`src/rtl/spi_rx_packer.sv`:
```
// spi_rx_packer: SPI master receive engine with an integrated packet FIFO.
// A start pulse opens one chip-select window. Within it one command word is
// shifted out on MOSI and WORDS words are captured from MISO. The assembled
// packet is then pushed into a FIFO_DEPTH-entry buffer that the host drains
// one packet per read_req. All four CPOL/CPHA modes are supported.
// Optional build macro: SPI_RX_LSB_FIRST_EN selects LSB-first words on both
// MOSI and MISO. When it is undefined, words are MSB first.
module spi_rx_packer #(
  parameter int DATA_W     = 8,
  parameter int WORDS      = 15,
  parameter int CLK_DIV    = 4,
  parameter int FIFO_DEPTH = 4
) (
  input  logic                      m_clk,
  input  logic                      n_reset,
  input  logic                      start,
  input  logic                      cpol,
  input  logic                      cpha,
  input  logic [DATA_W-1:0]         cmd,
  output logic                      spi_clk,
  output logic                      spi_cs,
  output logic                      spi_mosi_out,
  input  logic                      spi_miso_in,
  output logic                      busy,
  input  logic                      read_req,
  output logic [DATA_W*WORDS-1:0]   data_out,
  output logic                      data_valid,
  output logic                      fifo_empty,
  output logic                      fifo_full,
  output logic                      overflow
);

  localparam int PKT_W = DATA_W * WORDS;
  localparam int EDGES = 2 * PKT_W;
  localparam int EW    = $clog2(EDGES + 1);
  localparam int DW    = $clog2(CLK_DIV);
  localparam int BW    = $clog2(DATA_W);
  localparam int AW    = $clog2(FIFO_DEPTH);

  localparam logic [DW-1:0] DIV_LD   = DW'(CLK_DIV - 1);
  localparam logic [EW-1:0] EDGE_END = EW'(EDGES);
  localparam logic [BW-1:0] BIT_END  = BW'(DATA_W - 1);

  localparam logic [2:0] S_IDLE  = 3'd0;
  localparam logic [2:0] S_LEAD  = 3'd1;
  localparam logic [2:0] S_SHIFT = 3'd2;
  localparam logic [2:0] S_TRAIL = 3'd3;
  localparam logic [2:0] S_PUSH  = 3'd4;

  // Returns the next bit to drive from the transmit shift register.
  function automatic logic f_tx_bit(input logic [DATA_W-1:0] v);
`ifdef SPI_RX_LSB_FIRST_EN
    return v[0];
`else
    return v[DATA_W-1];
`endif
  endfunction

  // Advances the transmit register by one bit. It fills with zeros, so MOSI
  // reads 0 once the command word has been sent.
  function automatic logic [DATA_W-1:0] f_tx_shift(input logic [DATA_W-1:0] v);
`ifdef SPI_RX_LSB_FIRST_EN
    return v >> 1;
`else
    return v << 1;
`endif
  endfunction

  // Shifts one received bit into a word. In both orders the first bit
  // received ends in its proper position after DATA_W shifts.
  function automatic logic [DATA_W-1:0] f_rx_shift(input logic [DATA_W-1:0] w,
                                                   input logic b);
`ifdef SPI_RX_LSB_FIRST_EN
    return {b, w[DATA_W-1:1]};
`else
    return {w[DATA_W-2:0], b};
`endif
  endfunction

  // Control state
  logic [2:0]        r_state;
  logic [DW-1:0]     r_div;
  logic [EW-1:0]     r_edge;
  logic [BW-1:0]     r_bit;
  logic              r_cs;
  logic              r_clk;
  logic              r_busy;
  logic              r_cpol;
  logic              r_cpha;
  logic              r_mosi;

  // Datapath registers (no reset needed: always loaded before use)
  logic [DATA_W-1:0] r_tx;
  logic [DATA_W-1:0] r_word;
  logic [PKT_W-1:0]  r_pkt;

  // FIFO
  logic [PKT_W-1:0]  r_mem [FIFO_DEPTH];
  logic [AW:0]       r_wr_ptr;
  logic [AW:0]       r_rd_ptr;
  logic              r_empty;
  logic              r_full;
  logic              r_ovf;
  logic [PKT_W-1:0]  r_dout;
  logic              r_dvalid;

  // Edge and FIFO decode
  logic              w_fire;
  logic [EW-1:0]     w_edge_num;
  logic              w_leading;
  logic              w_sample;
  logic              w_tx_upd;
  logic [DATA_W-1:0] w_word_nxt;
  logic              w_word_done;
  logic              w_push_req;
  logic              w_pop;
  logic              w_push;
  logic [AW:0]       w_wr_nxt;
  logic [AW:0]       w_rd_nxt;

  // Decode which SPI edge (if any) this cycle produces and what it does.
  // The first edge is produced on the LEAD-to-SHIFT transition.
  always_comb begin
    w_fire     = 1'b0;
    w_edge_num = r_edge + EW'(1);
    if (r_state == S_LEAD) begin
      w_edge_num = EW'(1);
      w_fire     = (r_div == '0);
    end else if (r_state == S_SHIFT) begin
      w_fire     = (r_div == '0) && (r_edge != EDGE_END);
    end
    w_leading   = w_edge_num[0];
    // cpha=0 samples on leading edges and shifts MOSI on trailing edges.
    // cpha=1 does the opposite.
    w_sample    = w_fire && (w_leading ^ r_cpha);
    w_tx_upd    = w_fire && !(w_leading ^ r_cpha);
    w_word_nxt  = f_rx_shift(r_word, spi_miso_in);
    w_word_done = (r_bit == BIT_END);
  end

  // FIFO pointer arithmetic. A pop is taken first, so a push into a full
  // FIFO succeeds when a read happens in the same cycle.
  always_comb begin
    w_push_req = (r_state == S_PUSH);
    w_pop      = read_req && !r_empty;
    w_push     = w_push_req && (!r_full || w_pop);
    w_wr_nxt   = r_wr_ptr + {{AW{1'b0}}, w_push};
    w_rd_nxt   = r_rd_ptr + {{AW{1'b0}}, w_pop};
  end

  // Transfer sequencing: chip select, SPI clock, MOSI and bit counting.
  always_ff @(posedge m_clk or negedge n_reset) begin
    if (!n_reset) begin
      r_state <= S_IDLE;
      r_div   <= '0;
      r_edge  <= '0;
      r_bit   <= '0;
      r_cs    <= 1'b1;
      r_clk   <= 1'b0;
      r_busy  <= 1'b0;
      r_cpol  <= 1'b0;
      r_cpha  <= 1'b0;
      r_mosi  <= 1'b0;
    end else begin
      case (r_state)
        S_IDLE: begin
          if (start) begin
            r_state <= S_LEAD;
            r_div   <= DIV_LD;
            r_edge  <= '0;
            r_bit   <= '0;
            r_cs    <= 1'b0;
            r_busy  <= 1'b1;
            r_cpol  <= cpol;
            r_cpha  <= cpha;
            r_clk   <= cpol;
            // In cpha=0 the first bit must be valid before the first edge.
            r_mosi  <= cpha ? 1'b0 : f_tx_bit(cmd);
          end
        end
        S_LEAD: begin
          if (r_div == '0) begin
            r_state <= S_SHIFT;
            r_div   <= DIV_LD;
            r_clk   <= ~r_clk;
            r_edge  <= EW'(1);
          end else begin
            r_div   <= r_div - DW'(1);
          end
        end
        S_SHIFT: begin
          if (r_div == '0) begin
            r_div <= DIV_LD;
            if (r_edge == EDGE_END) begin
              // The last half-period has elapsed. SPI clock is back at CPOL.
              r_state <= S_TRAIL;
              r_mosi  <= 1'b0;
            end else begin
              r_clk  <= ~r_clk;
              r_edge <= w_edge_num;
            end
          end else begin
            r_div <= r_div - DW'(1);
          end
        end
        S_TRAIL: begin
          if (r_div == '0) begin
            r_state <= S_PUSH;
            r_cs    <= 1'b1;
          end else begin
            r_div   <= r_div - DW'(1);
          end
        end
        S_PUSH: begin
          r_state <= S_IDLE;
          r_busy  <= 1'b0;
        end
        default: begin
          r_state <= S_IDLE;
          r_cs    <= 1'b1;
          r_busy  <= 1'b0;
          r_mosi  <= 1'b0;
        end
      endcase
      if (w_tx_upd) begin
        r_mosi <= f_tx_bit(r_tx);
      end
      if (w_sample) begin
        r_bit <= w_word_done ? '0 : r_bit + BW'(1);
      end
    end
  end

  // Shift registers: command out, received word in, completed words into the
  // packet so that word 0 ends in the most significant slot.
  always_ff @(posedge m_clk) begin
    if (r_state == S_IDLE && start) begin
      r_tx <= cpha ? cmd : f_tx_shift(cmd);
    end else if (w_tx_upd) begin
      r_tx <= f_tx_shift(r_tx);
    end
    if (w_sample) begin
      r_word <= w_word_nxt;
      if (w_word_done) begin
        r_pkt <= (r_pkt << DATA_W) | PKT_W'(w_word_nxt);
      end
    end
  end

  // Packet storage. Contents are only meaningful through the pointers.
  always_ff @(posedge m_clk) begin
    if (w_push) begin
      r_mem[r_wr_ptr[AW-1:0]] <= r_pkt;
    end
  end

  // FIFO pointers, status flags, sticky overflow and the host read port.
  always_ff @(posedge m_clk or negedge n_reset) begin
    if (!n_reset) begin
      r_wr_ptr <= '0;
      r_rd_ptr <= '0;
      r_empty  <= 1'b1;
      r_full   <= 1'b0;
      r_ovf    <= 1'b0;
      r_dout   <= '0;
      r_dvalid <= 1'b0;
    end else begin
      r_wr_ptr <= w_wr_nxt;
      r_rd_ptr <= w_rd_nxt;
      r_empty  <= (w_wr_nxt == w_rd_nxt);
      r_full   <= (w_wr_nxt == {~w_rd_nxt[AW], w_rd_nxt[AW-1:0]});
      r_dvalid <= w_pop;
      if (w_pop) begin
        r_dout <= r_mem[r_rd_ptr[AW-1:0]];
      end
      if (w_push_req && !w_push) begin
        r_ovf <= 1'b1;
      end
    end
  end

  assign spi_clk      = r_clk;
  assign spi_cs       = r_cs;
  assign spi_mosi_out = r_mosi;
  assign busy         = r_busy;
  assign data_out     = r_dout;
  assign data_valid   = r_dvalid;
  assign fifo_empty   = r_empty;
  assign fifo_full    = r_full;
  assign overflow     = r_ovf;

endmodule

```
`config.mk`:
```
export PLATFORM = ihp-sg13g2
export DESIGN_NAME = spi_rx_packer
export DESIGN_NICKNAME = d
export VERILOG_FILES = /design/src/rtl/spi_rx_packer.sv
export SDC_FILE = /design/constraint.sdc
export NUM_CORES = 1
export LEC_CHECK = 0
export ABC_AREA = 1
export BUFFER_PORTS_ARGS = -buffer_cell sg13g2_buf_2
export CELL_PAD_IN_SITES_DETAIL_PLACEMENT = 2
export CELL_PAD_IN_SITES_GLOBAL_PLACEMENT = 2
export CORE_UTILIZATION = 46
export DETAILED_ROUTE_END_ITERATION = 6
export GPL_TIMING_DRIVEN = 0
export PLACE_DENSITY = 0.89
export SLEW_MARGIN = 25
export SYNTH_ARGS = -nofsm -noshare
export SYNTH_HDL_FRONTEND = slang
export SYNTH_SLANG_ARGS = --single-unit
```
`constraint.sdc`:
```
create_clock -name m_clk -period 3.96 [get_ports m_clk]
set_input_delay 0.396 -clock m_clk [delete_from_list [all_inputs] [get_ports m_clk]]
set_output_delay 0.396 -clock m_clk [all_outputs]
set_load 0.01 [all_outputs]
```
Yosys cells after proc, flatten, opt, wreduce, memory -nomap -nowiden --
Memory sizes are Yosys's and may differ from the RTL's. A register that Yosys moved wholly into a read port is not among the register bits. Index checks and enable logic that the tools add are counted.
Word-level totals: register bits 166, RAM bits 480, input bits 15, output and inout bits 128, word-level logic and storage cells 126, memories kept 1
Operators by class: add/subtract/negate cells 5, equality and inequality tests 20, muxes and demuxes 43, bitwise gates (word level) 6, reduce and logical (&&, ||, !) cells 33
Memories:
- r_mem | words 4, bits a word 120, read ports 1, clocked after Yosys merged registers in 1, write ports 1, line 98 | logic [PKT_W-1:0] r_mem [FIFO_DEPTH];
Operator list (count):
- 120-bit by 8-bit bitwise OR with 120-bit output | 1
- 8-bit two-way mux | 8
- 3-bit two-way mux | 9
- 8-bit one-hot mux with 3 select lines | 1
- 1-bit two-way mux | 16
- 3-bit one-hot mux with 4 select lines | 1
- 2-bit != test (second input constant) | 5
- 5-bit AND reduction | 2
- 1-bit one-hot mux with 3 select lines | 3
- 3-bit OR reduction | 3
- 8-bit by 1-bit adder with 8-bit output (second input constant) | 1
- 8-bit equality test (second input constant) | 1
- 8-bit != test (second input constant) | 1
- 2-bit AND reduction | 4
- 1-bit logical AND | 7
- 3-bit by 1-bit adder with 3-bit output | 2
- 3-bit by 2-bit equality test with 1-bit output (second input constant) | 2
- 3-bit equality test | 2
- 3-bit equality test (second input constant) | 2
- 2-bit two-way mux | 3
- 2-bit by 1-bit != test with 1-bit output (second input constant) | 3
- 3-bit != test (second input constant) | 2
- 2-bit one-hot mux with 3 select lines | 1
- 3-bit AND reduction | 2
- 15 further kinds | 25

Logic depth before layout (Yosys ltp) --
Gate-level depths: netlist (run 1).
word-level depth 7, mapped depth 16

Worst setup path after synthesis (run 1) --
No wires, ideal clock.
kind reg-to-reg, start point reg r_state[2], end point reg r_pkt[69], data arrival time 1.146 ns, data required time 3.833 ns, slack 2.687 ns, stages on the path, launching flop included 14, path buffers 6, period minus slack after synthesis 1.273 ns, cells stage by stage dfrbpq_1 buf_8 nor3_2 buf_8 nand2_2 a21oi_2 nand2_2 buf_8 nor2b_2 buf_8 buf_16 buf_8 nand2_2 o21ai_1
On the way: word-level cells in the longest chain between the ends 5, elaborated cells on any way between the ends 8, those cells by class eq/ne: 2; mux: 3; bitwise: 1; reduce/logical: 2
RTL lines:
- from (decl) | line 81 | logic [2:0] r_state;
- from (signal assigned) | line 154 | r_state <= S_IDLE;
- from (signal assigned) | line 168 | r_state <= S_LEAD;
- from (signal assigned) | line 183 | r_state <= S_SHIFT;
- 3-bit by 2-bit equality test with 1-bit output / 3-bit by 1-bit equality test with 1-bit output (equally long branches) | line 129, 126
- 1-bit two-way mux / 8-bit two-way mux (equally long branches) | line 129, 126
- 1-bit two-way mux / 1-bit XOR (equally long branches) | line 126, 135
- 1-bit logical AND (*) | line 135 | w_sample = w_fire && (w_leading ^ r_cpha);
- 2-bit AND reduction (no line) (*)
- to (signal assigned) | line 245 | r_pkt <= (r_pkt << DATA_W) | PKT_W'(w_word_nxt);
- to (decl) | line 95 | logic [PKT_W-1:0] r_pkt;
Every way passes the cells marked *; elsewhere a longest branch is shown, timed or not. A chain may end at the register's enable or synchronous reset.

Worst setup path after layout (run 1) --
start point reg r_empty (netlist: fifo_empty), end point mem r_mem[1][71] (netlist name)
On the way: word-level cells in the longest chain between the ends 6
RTL lines:
- from (decl) | line 101 | logic r_empty;
- from (signal assigned) | line 270 | r_empty <= (w_wr_nxt == w_rd_nxt);
- 1-bit zero test | line 145 | w_pop = read_req && !r_empty;
- 1-bit logical AND | line 145
- 1-bit logical OR | line 146 | w_push = w_push_req && (!r_full || w_pop);
- 1-bit logical AND | line 146
- 1-bit two-way mux | line 252 | if (w_push) begin
- 1-bit two-way mux (implied by the code) | line 253 | r_mem[r_wr_ptr[AW-1:0]] <= r_pkt;
- to (decl) | line 98
Every way passes these cells.

==> impl_metrics.env, run 1 <==
export IMPL_status="complete, but fails checks"
export IMPL_violations="fanout limit"
export IMPL_drc_errors=0
export IMPL_drtIter0Drc=1892
export IMPL_endpoint_kind="register"
export IMPL_tightest_slew_ps=763
export IMPL_vias_per_cell=6.38
export IMPL_cp_arrival_ps=2940
export IMPL_required_ps=4160
export IMPL_synth_xor_area_share_pct=0.213
export IMPL_synth_cells=3405
export IMPL_finClkSkew_ps=18.4
export IMPL_synth_flop_cell="dfrbpq_1"
export IMPL_leakagePower_uw=4.01
export IMPL_grt_pass1_vias=30500
export IMPL_setup_violations=0
export IMPL_synth_top_area_share_pct=61.1
export IMPL_setup_tns_ps=0
export IMPL_ir_worst_vdd_mv=11.4
export IMPL_row_count=96
export IMPL_layout_min_cycle_time_ps=2740
export IMPL_post_cts_setup_buffers=0
export IMPL_portBuffers=140
export IMPL_core_area_um2=132000
export IMPL_vias=28900
export IMPL_area_growth_pct=20.6
export IMPL_start_util_pct=46.4
export IMPL_r2r_start="fifo_empty"
export IMPL_cts_tree="done"
export IMPL_die_area_um2=160000
export IMPL_ant_nets=0
export IMPL_drive_gt1_share_pct=10.1
export IMPL_crit_path_max_fanout=8
export IMPL_synth_comb_area_leader="compound AO/OA/AOI/OAI gates"
export IMPL_clk_latency_ps=360
export IMPL_maxCapViolations=0
export IMPL_synth_common_cells="o21ai_1, dfrbpq_1, nand2_1"
export IMPL_setup_worst_path_class="register to register"
export IMPL_yosysWarnings=1
export IMPL_well_tap_count=0
export IMPL_power_switching_uw=5770
export IMPL_drv_fanout=1
export IMPL_hold_viol_final=0
export IMPL_yosys_top_cells_area="dfrbpq_1, o21ai_1, nand2_1"
export IMPL_clock_sinks=766
export IMPL_seq_area_um2=37500
export IMPL_pwr_share_seq_pct=51.1
export IMPL_hp_start="spi_miso_in"
export IMPL_place_detailed_hpwl_um=122000
export IMPL_htreeDepth=4
export IMPL_grt_usage_pct=14.7
export IMPL_finalMaxSlewViolations=0
export IMPL_grt_pass1_wl_um=267000
export IMPL_synthMuxAreaShare_pct=3.69
export IMPL_multiInputGateArea_um2=19000
export IMPL_critPathLaunch="fifo_empty"
export IMPL_numCtsBuffers=113
export IMPL_ys_seq_elements=766
export IMPL_grt_max_degree=17
export IMPL_fin_area_um2=74100
export IMPL_fillers=7811
export IMPL_synthDistinctLibCells=29
export IMPL_path_clk_slew_ps=30
export IMPL_hold_path_class="input port to register"
export IMPL_hold_buffers=0
export IMPL_power_frac_clock_pct=28.8
export IMPL_rsz0062_at_grt="false"
export IMPL_p_int_uw=17000
export IMPL_post_route_util_pct=56.0
export IMPL_synth_top_cell_by_area="dfrbpq_1"
export IMPL_yosys_area_share_simple_pct=10.3
export IMPL_nets=4537
export IMPL_yosysMostFrequentCell="o21ai_1"
export IMPL_fp_dieH_um=400
export IMPL_first_pass_iters=5
export IMPL_overflow=0
export IMPL_synth_avg_cell_area_um2=18.0
export IMPL_fmax_ghz=0.364
export IMPL_combPwrFrac_pct=20.1
export IMPL_ys_seq_area_share_pct=61.1
export IMPL_antenna_found_initial=1
export IMPL_holdWs_ps=245
export IMPL_pwr_density_cell_nw_per_um2=308
export IMPL_num_io_pins=143
export IMPL_dp_cells=4407
export IMPL_wl_um=184000
export IMPL_gp_congestion=0.479
export IMPL_synthesis_area_um2=61400
export IMPL_finalCritPeriodShare_pct=69.3
export IMPL_clockRootBuffer="buf_16"
export IMPL_placed_area_um2=68900
export IMPL_relSlewSlack_pct=69.6
export IMPL_switching_share_pct=25.3
export IMPL_clockBufferDepth=3
export IMPL_cts_resized=0
export IMPL_start_kind="register"
export IMPL_post_drt_wl_per_cell_um=40.6
export IMPL_synth_compound_area_share_pct=16.8
export IMPL_finalNonFillerCells=4522
export IMPL_fp_dieW_um=400
-- placed cells by master (no fill, tap or decap), drive strengths merged --
master	count
xnor2	8
dfrbpq	766
nand4	2
a21oi	146
nand3b	1
and2	1
inv	281
o21ai	987
mux2	125
nand3	20
nor3	6
nand2	654
buf	747
a22oi	1
xor2	1
nor2b	1
tiehi	615
antennanp	1
nand2b	8
nor2	151
-- metal layers --
| metal | global-route usage [%] | routed length (um) | vias up |
|---|---|---|---|
| Metal1 | - | - | 13500 |
| Metal2 | 37.3 | 98100 | 14500 |
| Metal3 | 22.4 | 78100 | 851 |
| Metal4 | 0.564 | 7390 | 12 |
| Metal5 | 0 | 57 | - |
-- worst paths after layout --
kind | depth (start not counted) | slack [ps] | endpoint
hold / removal | 3 | 250 | r_pkt[0]
setup reg to reg | 11 | 1220 | r_mem[1][71]
max in group asynchronous | 5 | 2480 | r_edge[0]
setup / recovery | 11 | 1220 | r_mem[1][71]
min in group asynchronous | 2 | 680 | data_out[36]
hold reg to reg | 2 | 290 | r_mem[0][117]
-- worst max-delay path, stage by stage (launching register included) --
cell and delay [ps]:
dfrbpq_1 190, nand2_1 200, a21oi_2 180, nand3_1 70, buf_4 120, buf_1 420, buf_8 220, buf_1 480
buf_4 260, buf_1 230, nand2_1 150, o21ai_1 80
-- final cells by class --
type                    count  share of cell area, %
diodes                      1                0.00735
plain buffers             246                   4.49
clock buffers             113                   6.92
clock inverters             1                0.00980
inverters                 280                   2.09
multi-input cells        2112                   25.7
flip-flops and latches    766                   50.7
tie cells                 615                   6.02
repair buffers            388                   4.14
-- power groups by stage --
stage | registers (uW) | clock network (uW) | logic, uW
after CTS | 11700 | 6540 | 4530
after detailed placement | 11700 | 0 | 4360
after floorplan | 11700 | 0 | 2330
after global routing | 11700 | 6810 | 5010
after global placement | 11700 | 0 | 3920
final | 11700 | 6570 | 4590
-- registers in the layout (all words and copies together), names as in the netlist --
signal	flops
data_valid	1
fifo_empty	1
r_bit	3
busy	1
r_edge	8
data_out	120
r_rd_ptr	3
overflow	1
spi_mosi_out	1
r_cpha	1
spi_cs	1
r_state	3
r_div	2
r_word	7
fifo_full	1
r_mem	480
r_pkt	120
spi_clk	1
r_wr_ptr	3
r_tx	8
-- cells by family (layout without fill, tap and decap cells) --
kind of cell	count (synthesis)	count (layout)
compound gates	1134	1134
simple gates	844	844
flops	766	766
buf+inv	526	1028
mux	125	125
xor+xnor	9	9
other cells	1	616
-- metrics by stage --
stage               setup slack [ps]  total power, uW
floorplan                       2690            14100
global placement                1140            15600
detailed placement              1060            16100
CTS                             1220            22700
global route                    1010            23500
finish                          1220            22800
No activity file was read; power rests on OpenSTA's default activity.
==> run 2, diff against run 1 <==
--- a/config.mk
+++ b/config.mk
@@ -9,10 +9,10 @@
 export BUFFER_PORTS_ARGS = -buffer_cell sg13g2_buf_2
 export CELL_PAD_IN_SITES_DETAIL_PLACEMENT = 2
 export CELL_PAD_IN_SITES_GLOBAL_PLACEMENT = 2
-export CORE_UTILIZATION = 46
+export CORE_UTILIZATION = 38
 export DETAILED_ROUTE_END_ITERATION = 6
 export GPL_TIMING_DRIVEN = 0
-export PLACE_DENSITY = 0.89
+export PLACE_DENSITY = 0.78
 export SLEW_MARGIN = 25
 export SYNTH_ARGS = -nofsm -noshare
 export SYNTH_HDL_FRONTEND = slang
==> constraint.sdc (replaced) <==
create_clock -name m_clk -period 2.41 [get_ports m_clk]
set_input_delay 0.241 -clock m_clk [delete_from_list [all_inputs] [get_ports m_clk]]
set_output_delay 0.241 -clock m_clk [all_outputs]
set_load 0.01 [all_outputs]
==> run 2 against run 1 <==
The run still ends with fanout limit unresolved; register-to-register slack worse by 990 ps; combinational power is 56% higher; critical path depth rose by 5; routed wire length shrank 13%; sequential share of layout area barely moved; first-iteration DRC count fell by 41%; non-clock buffer count up 1; clock-buffer cell count stayed put; final area about the same; largest cell class unchanged.
==> impl_metrics.env, run 2 (synthesis gave the netlist of run 1 again) <==
export IMPL_crit_path_frequent_cell="buf_8"
export IMPL_setup_violations=0
export IMPL_violations="fanout limit"
export IMPL_finClkSkew_ps=7.55
export IMPL_max_stage_delay_ps=220
export IMPL_portBuffers=140
export IMPL_finalCritPeriodShare_pct=90.7
export IMPL_relSlewSlack_pct=77.5
export IMPL_path_clk_slew_ps=30
export IMPL_rsz0062_at_grt="false"
export IMPL_start_util_pct=38.5
export IMPL_seq_area_um2=37500
export IMPL_mostFrequentLayoutCells="o21ai_1, dfrbpq_1, nand2_1, tiehi, buf_1"
export IMPL_num_io_pins=143
export IMPL_drv_fanout=1
export IMPL_nets=4538
export IMPL_layout_min_cycle_time_ps=2190
export IMPL_grt_usage_pct=10.8
export IMPL_wl_metal3_um=73900
export IMPL_drive_gt1_share_pct=10.2
export IMPL_maxCapViolations=0
export IMPL_clk_latency_ps=350
export IMPL_place_detailed_hpwl_um=122000
export IMPL_finalMaxSlewViolations=0
export IMPL_path_delay_family="buffers and inverters"
export IMPL_drc_errors=0
export IMPL_hold_viol_final=0
export IMPL_routed_wl_metal4_um=1880
export IMPL_endpoint_kind="register"
export IMPL_vias_per_cell=5.74
export IMPL_vias=26000
export IMPL_post_drt_wl_per_cell_um=35.3
export IMPL_fmax_ghz=0.457
export IMPL_clockBufferDepth=3
export IMPL_grt_pass1_vias=28700
export IMPL_grt_max_degree=17
export IMPL_cp_arrival_ps=2400
export IMPL_pwr_density_cell_nw_per_um2=498
export IMPL_holdWs_ps=111
export IMPL_numCtsBuffers=113
export IMPL_wl_um=160000
export IMPL_setup_tns_ps=0
export IMPL_clockRootBuffer="buf_16"
export IMPL_start_kind="register"
export IMPL_required_ps=2620
export IMPL_path_buf_inv=9
export IMPL_ant_nets=0
export IMPL_layout_commonest_cell="o21ai_1"
export IMPL_metal2_length_um=84000
export IMPL_antenna_found_initial=2
export IMPL_antenna_cells=0
export IMPL_first_pass_iters=5
export IMPL_tightest_slew_ps=564
export IMPL_htreeDepth=4
export IMPL_cts_tree="done"
export IMPL_largest_reg_flops=480
export IMPL_multiInputGateArea_um2=19000
export IMPL_well_tap_count=0
export IMPL_crit_chain="inv_2, nor3_2, buf_8, buf_1, nand2_2, a21oi_2, nand2_2, buf_8, nor2b_2, buf_8, buf_16, buf_4, buf_16, buf_1, nand2_1, o21ai_1"
export IMPL_overflow=0
export IMPL_die_area_um2=191000
export IMPL_fillers=10100
export IMPL_status="complete, but fails checks"
export IMPL_cp_slowest_cell="buf_4"
export IMPL_hold_path_class="input port to register"
export IMPL_fp_dieH_um=437
export IMPL_row_count=105
export IMPL_crit_path_max_fanout=8
export IMPL_grt_pass1_wl_um=234000
export IMPL_ir_worst_vdd_mv=12.1
export IMPL_drtIter0Drc=1120
export IMPL_clock_sinks=766
export IMPL_setup_worst_path_class="register to register"
export IMPL_area_growth_pct=20.7
export IMPL_gp_congestion=0.470
export IMPL_leakagePower_uw=5.65
export IMPL_core_area_um2=159000
export IMPL_fp_dieW_um=437
-- run 2: worst paths after layout --
check / start / to / slack [ps] / cells past startpoint
setup reg to reg: r_state[1] / r_pkt[63] / 220 / 16
hold reg to reg: r_mem[0][98] / r_mem[0][98] / 290 / 2
hold / removal: cpol / spi_clk / 110 / 3
min in group asynchronous: n_reset / data_out[108] / 540 / 2
setup / recovery: r_state[1] / r_pkt[63] / 220 / 16
max in group asynchronous: n_reset / data_out[70] / 790 / 6
-- run 2: report_power, final --
group | internal [uW] | total [uW] | switching, uW
Sequential | 18700 | 19100 | 412
Clock | 6810 | 10700 | 3840
Combinational | 2470 | 7160 | 4690
Total | 28000 | 36900 | 8940
-- run 2: per-stage QoR --
stage	worst slack (ps)	total power [uW]	util, %	std cells	instance area (um^2)
finish	224	36900	46.5	4522	74100
global route	41.1	38400	46.5	4522	74100
detailed placement	-557	26500	43.2	4407	68900
floorplan	1140	23100	-	4019	65900
CTS	10.3	37100	46.5	4522	74100
global placement	-380	25900	42.1	4159	67100
-- run 2: layout make-up --
type | count | share of cell area, %
Sequential cell | 766 | 50.6
Timing Repair Buffer | 389 | 4.19
Tie cell | 615 | 6.02
Clock buffer | 113 | 6.92
Multi-Input combinational cell | 2112 | 25.7
Buffer | 246 | 4.49
Inverter | 280 | 2.09
Clock inverter | 1 | 0.00979
-- run 2: worst min-delay path, stage by stage --
cell	delay, ps
buf_2	60
a21oi_1	70
o21ai_1	60
-- run 2: metal layers --
layer   vias to the layer above  share of wire (%)  track usage [%]
Metal1                    13500                  -                -
Metal2                    12200                 53             25.4
Metal3                      217                 46             18.1
Metal4                        0                1.2            0.102
Metal5                        -                  0                0
-- run 2: repair_timing --
action	in CTS	in global routing
endpoints found under the setup margin	216	225
endpoints found under the hold margin	1	0
hold buffers	1	0
setup buffers	0	0
resized for setup	5	3
==> run 3, diff against run 2 <==
--- a/config.mk
+++ b/config.mk
@@ -9,10 +9,11 @@
 export BUFFER_PORTS_ARGS = -buffer_cell sg13g2_buf_2
 export CELL_PAD_IN_SITES_DETAIL_PLACEMENT = 2
 export CELL_PAD_IN_SITES_GLOBAL_PLACEMENT = 2
-export CORE_UTILIZATION = 38
+export CORE_UTILIZATION = 39
+export CTS_BUF_LIST = sg13g2_buf_2 sg13g2_buf_4 sg13g2_buf_8
 export DETAILED_ROUTE_END_ITERATION = 6
 export GPL_TIMING_DRIVEN = 0
-export PLACE_DENSITY = 0.78
+export PLACE_DENSITY = 0.8
 export SLEW_MARGIN = 25
 export SYNTH_ARGS = -nofsm -noshare
 export SYNTH_HDL_FRONTEND = slang
==> run 3 against run 2 <==
The flow still finishes with violations (fanout limit); final cell count rose by 0.46%; core utilization decreased by 0.23 points; non-clock buffer count up 3; final area decreased by 2.7%; sequential share of layout area grew 1.4 points; largest power group unchanged; highest routed layer is now Metal5.
==> impl_metrics.env, run 3 (synthesis gave the netlist of run 1 again) <==
export IMPL_path_clk_slew_ps=40
export IMPL_drc_errors=0
export IMPL_fillers=9969
export IMPL_grt_usage_pct=11.1
export IMPL_relSlewSlack_pct=78.7
export IMPL_layout_min_cycle_time_ps=2220
export IMPL_clock_sinks=766
export IMPL_setup_violations=0
export IMPL_numCtsBuffers=114
export IMPL_gp_congestion=0.472
export IMPL_combPwrFrac_pct=21.4
export IMPL_hold_path_class="input port to register"
export IMPL_ir_worst_vdd_mv=11.1
export IMPL_setup_worst_path_class="register to register"
export IMPL_place_detailed_hpwl_um=122000
export IMPL_cp_arrival_ps=2470
export IMPL_finalCritPeriodShare_pct=92.1
export IMPL_power_switching_uw=8470
export IMPL_drtIter0Drc=1125
export IMPL_drv_fanout=1
export IMPL_ant_nets=0
export IMPL_grt_pass1_wl_um=234000
export IMPL_num_io_pins=143
export IMPL_r2r_cells=11
export IMPL_endpoint_kind="register"
export IMPL_pwr_density_cell_nw_per_um2=465
export IMPL_tightest_slew_ps=533
export IMPL_well_tap_count=0
export IMPL_die_area_um2=186000
export IMPL_antenna_cells=0
export IMPL_placed_area_um2=69000
export IMPL_holdWs_ps=79.2
export IMPL_vias_per_cell=5.77
export IMPL_fmax_ghz=0.451
export IMPL_finalMaxSlewViolations=0
export IMPL_status="complete, but fails checks"
export IMPL_wl_um=160000
export IMPL_dp_cells=4408
export IMPL_vias=26200
export IMPL_fp_dieW_um=432
export IMPL_metal2_length_um=84200
export IMPL_post_drt_wl_per_cell_um=35.3
export IMPL_p_int_uw=25100
export IMPL_start_kind="register"
export IMPL_start_util_pct=39.4
export IMPL_wl_metal3_um=73200
export IMPL_nets=4542
export IMPL_portBuffers=140
export IMPL_overflow=0
export IMPL_violations="fanout limit"
export IMPL_core_area_um2=156000
export IMPL_htreeDepth=4
export IMPL_grt_max_degree=17
export IMPL_layout_commonest_cell="o21ai_1"
export IMPL_pwr_share_seq_pct=56.9
export IMPL_rsz0062_at_grt="false"
export IMPL_fp_dieH_um=432
export IMPL_finClkSkew_ps=10.8
export IMPL_fin_area_um2=72100
export IMPL_clk_latency_ps=410
export IMPL_leakagePower_uw=5.48
export IMPL_area_growth_pct=17.4
export IMPL_mostFrequentLayoutCells="o21ai_1, dfrbpq_1, nand2_1, tiehi, buf_1"
export IMPL_top_layer="Metal5"
export IMPL_first_pass_iters=5
export IMPL_hold_viol_final=0
export IMPL_hold_depth=3
export IMPL_routed_wl_metal4_um=2560
export IMPL_finalNonFillerCells=4543
export IMPL_required_ps=2660
export IMPL_post_cts_setup_buffers=0
export IMPL_crit_path_max_fanout=8
export IMPL_maxCapViolations=0
export IMPL_largest_reg_flops=480
export IMPL_switching_share_pct=25.2
export IMPL_drive_gt1_share_pct=10.5
export IMPL_post_route_util_pct=46.3
export IMPL_cts_tree="done"
export IMPL_clockBufferDepth=3
export IMPL_grt_pass1_vias=29100
export IMPL_power_frac_clock_pct=21.7
export IMPL_row_count=104
export IMPL_antenna_found_initial=3
export IMPL_clockRootBuffer="buf_8"
run 3: cell types whose count changed in the layout (fill, tap and decap cells not counted), sizes merged:
| cell | change |
|---|---|
| buf | +17 |
| inv | +2 |
| dlygate4sd3 | +2 |
run 3: worst max-delay path, stage by stage, from the launching register on:
cell and delay (ps):
dfrbpq_1 210, nand2_1 160, a21oi_2 180, nand3_1 80
buf_4 150, buf_2 260, buf_8 160, buf_2 260
buf_4 200, buf_1 240, nand2_1 100, o21ai_1 70
run 3: layer usage:
metal	global-route usage [%]	up-vias
Metal1	-	13600
Metal2	26.0	12300
Metal3	18.5	264
Metal4	0.284	10
Metal5	0.0551	-
run 3: cell type report:
type	instances	area (um^2)	share of cell area, %
clock inverter	3	32.7	0.0453
inverter	280	1550	2.15
buffer	246	3330	4.62
tie	615	4460	6.19
multi-input combinational	2112	19000	26.4
clock buffer	129	3040	4.22
timing repair buffer	392	3140	4.36
sequential	766	37500	52.1
run 3: repair_timing:
| action | 4_1_cts | 5_1_grt |
|---|---|---|
| pin swaps | 0 | 0 |
| hold endpoints to repair | 1 | 2 |
| setup endpoints to repair | 179 | 42 |
| hold buffers | 1 | 2 |
| cloned | 0 | 0 |
| gates resized for setup | 4 | 2 |
run 3: per-stage QoR:
stage / total power [uW] / setup WS, ps / TNS, ps
after floorplan: 23100 / 1140 / 0
after global placement: 25800 / -393 / -36390
after detailed placement: 26400 / -334 / -31330
after CTS: 33700 / 64.8 / 0
after global routing: 34900 / 20.5 / 0
final: 33600 / 191 / 0
run 3: path summary, 6_finish.rpt:
check	startpoint	end	slack, ps
worst max-delay path	fifo_empty	r_mem[1][67]	190
worst min-delay path	start	r_tx[0]	80
worst max register to register	fifo_empty	r_mem[1][67]	190
worst min register to register	r_pkt[71]	r_pkt[79]	290
max in group asynchronous	n_reset	data_out[52]	740
min in group asynchronous	n_reset	data_out[76]	490
run 3: power by group through the flow:
| stage | clock network [uW] | logic [uW] | registers (uW) |
|---|---|---|---|
| finish | 7300 | 7180 | 19100 |
| global route | 7800 | 7930 | 19200 |
| CTS | 7340 | 7210 | 19100 |
| detailed placement | 0 | 7160 | 19300 |
| global placement | 0 | 6500 | 19300 |
| floorplan | 0 | 3820 | 19300 |
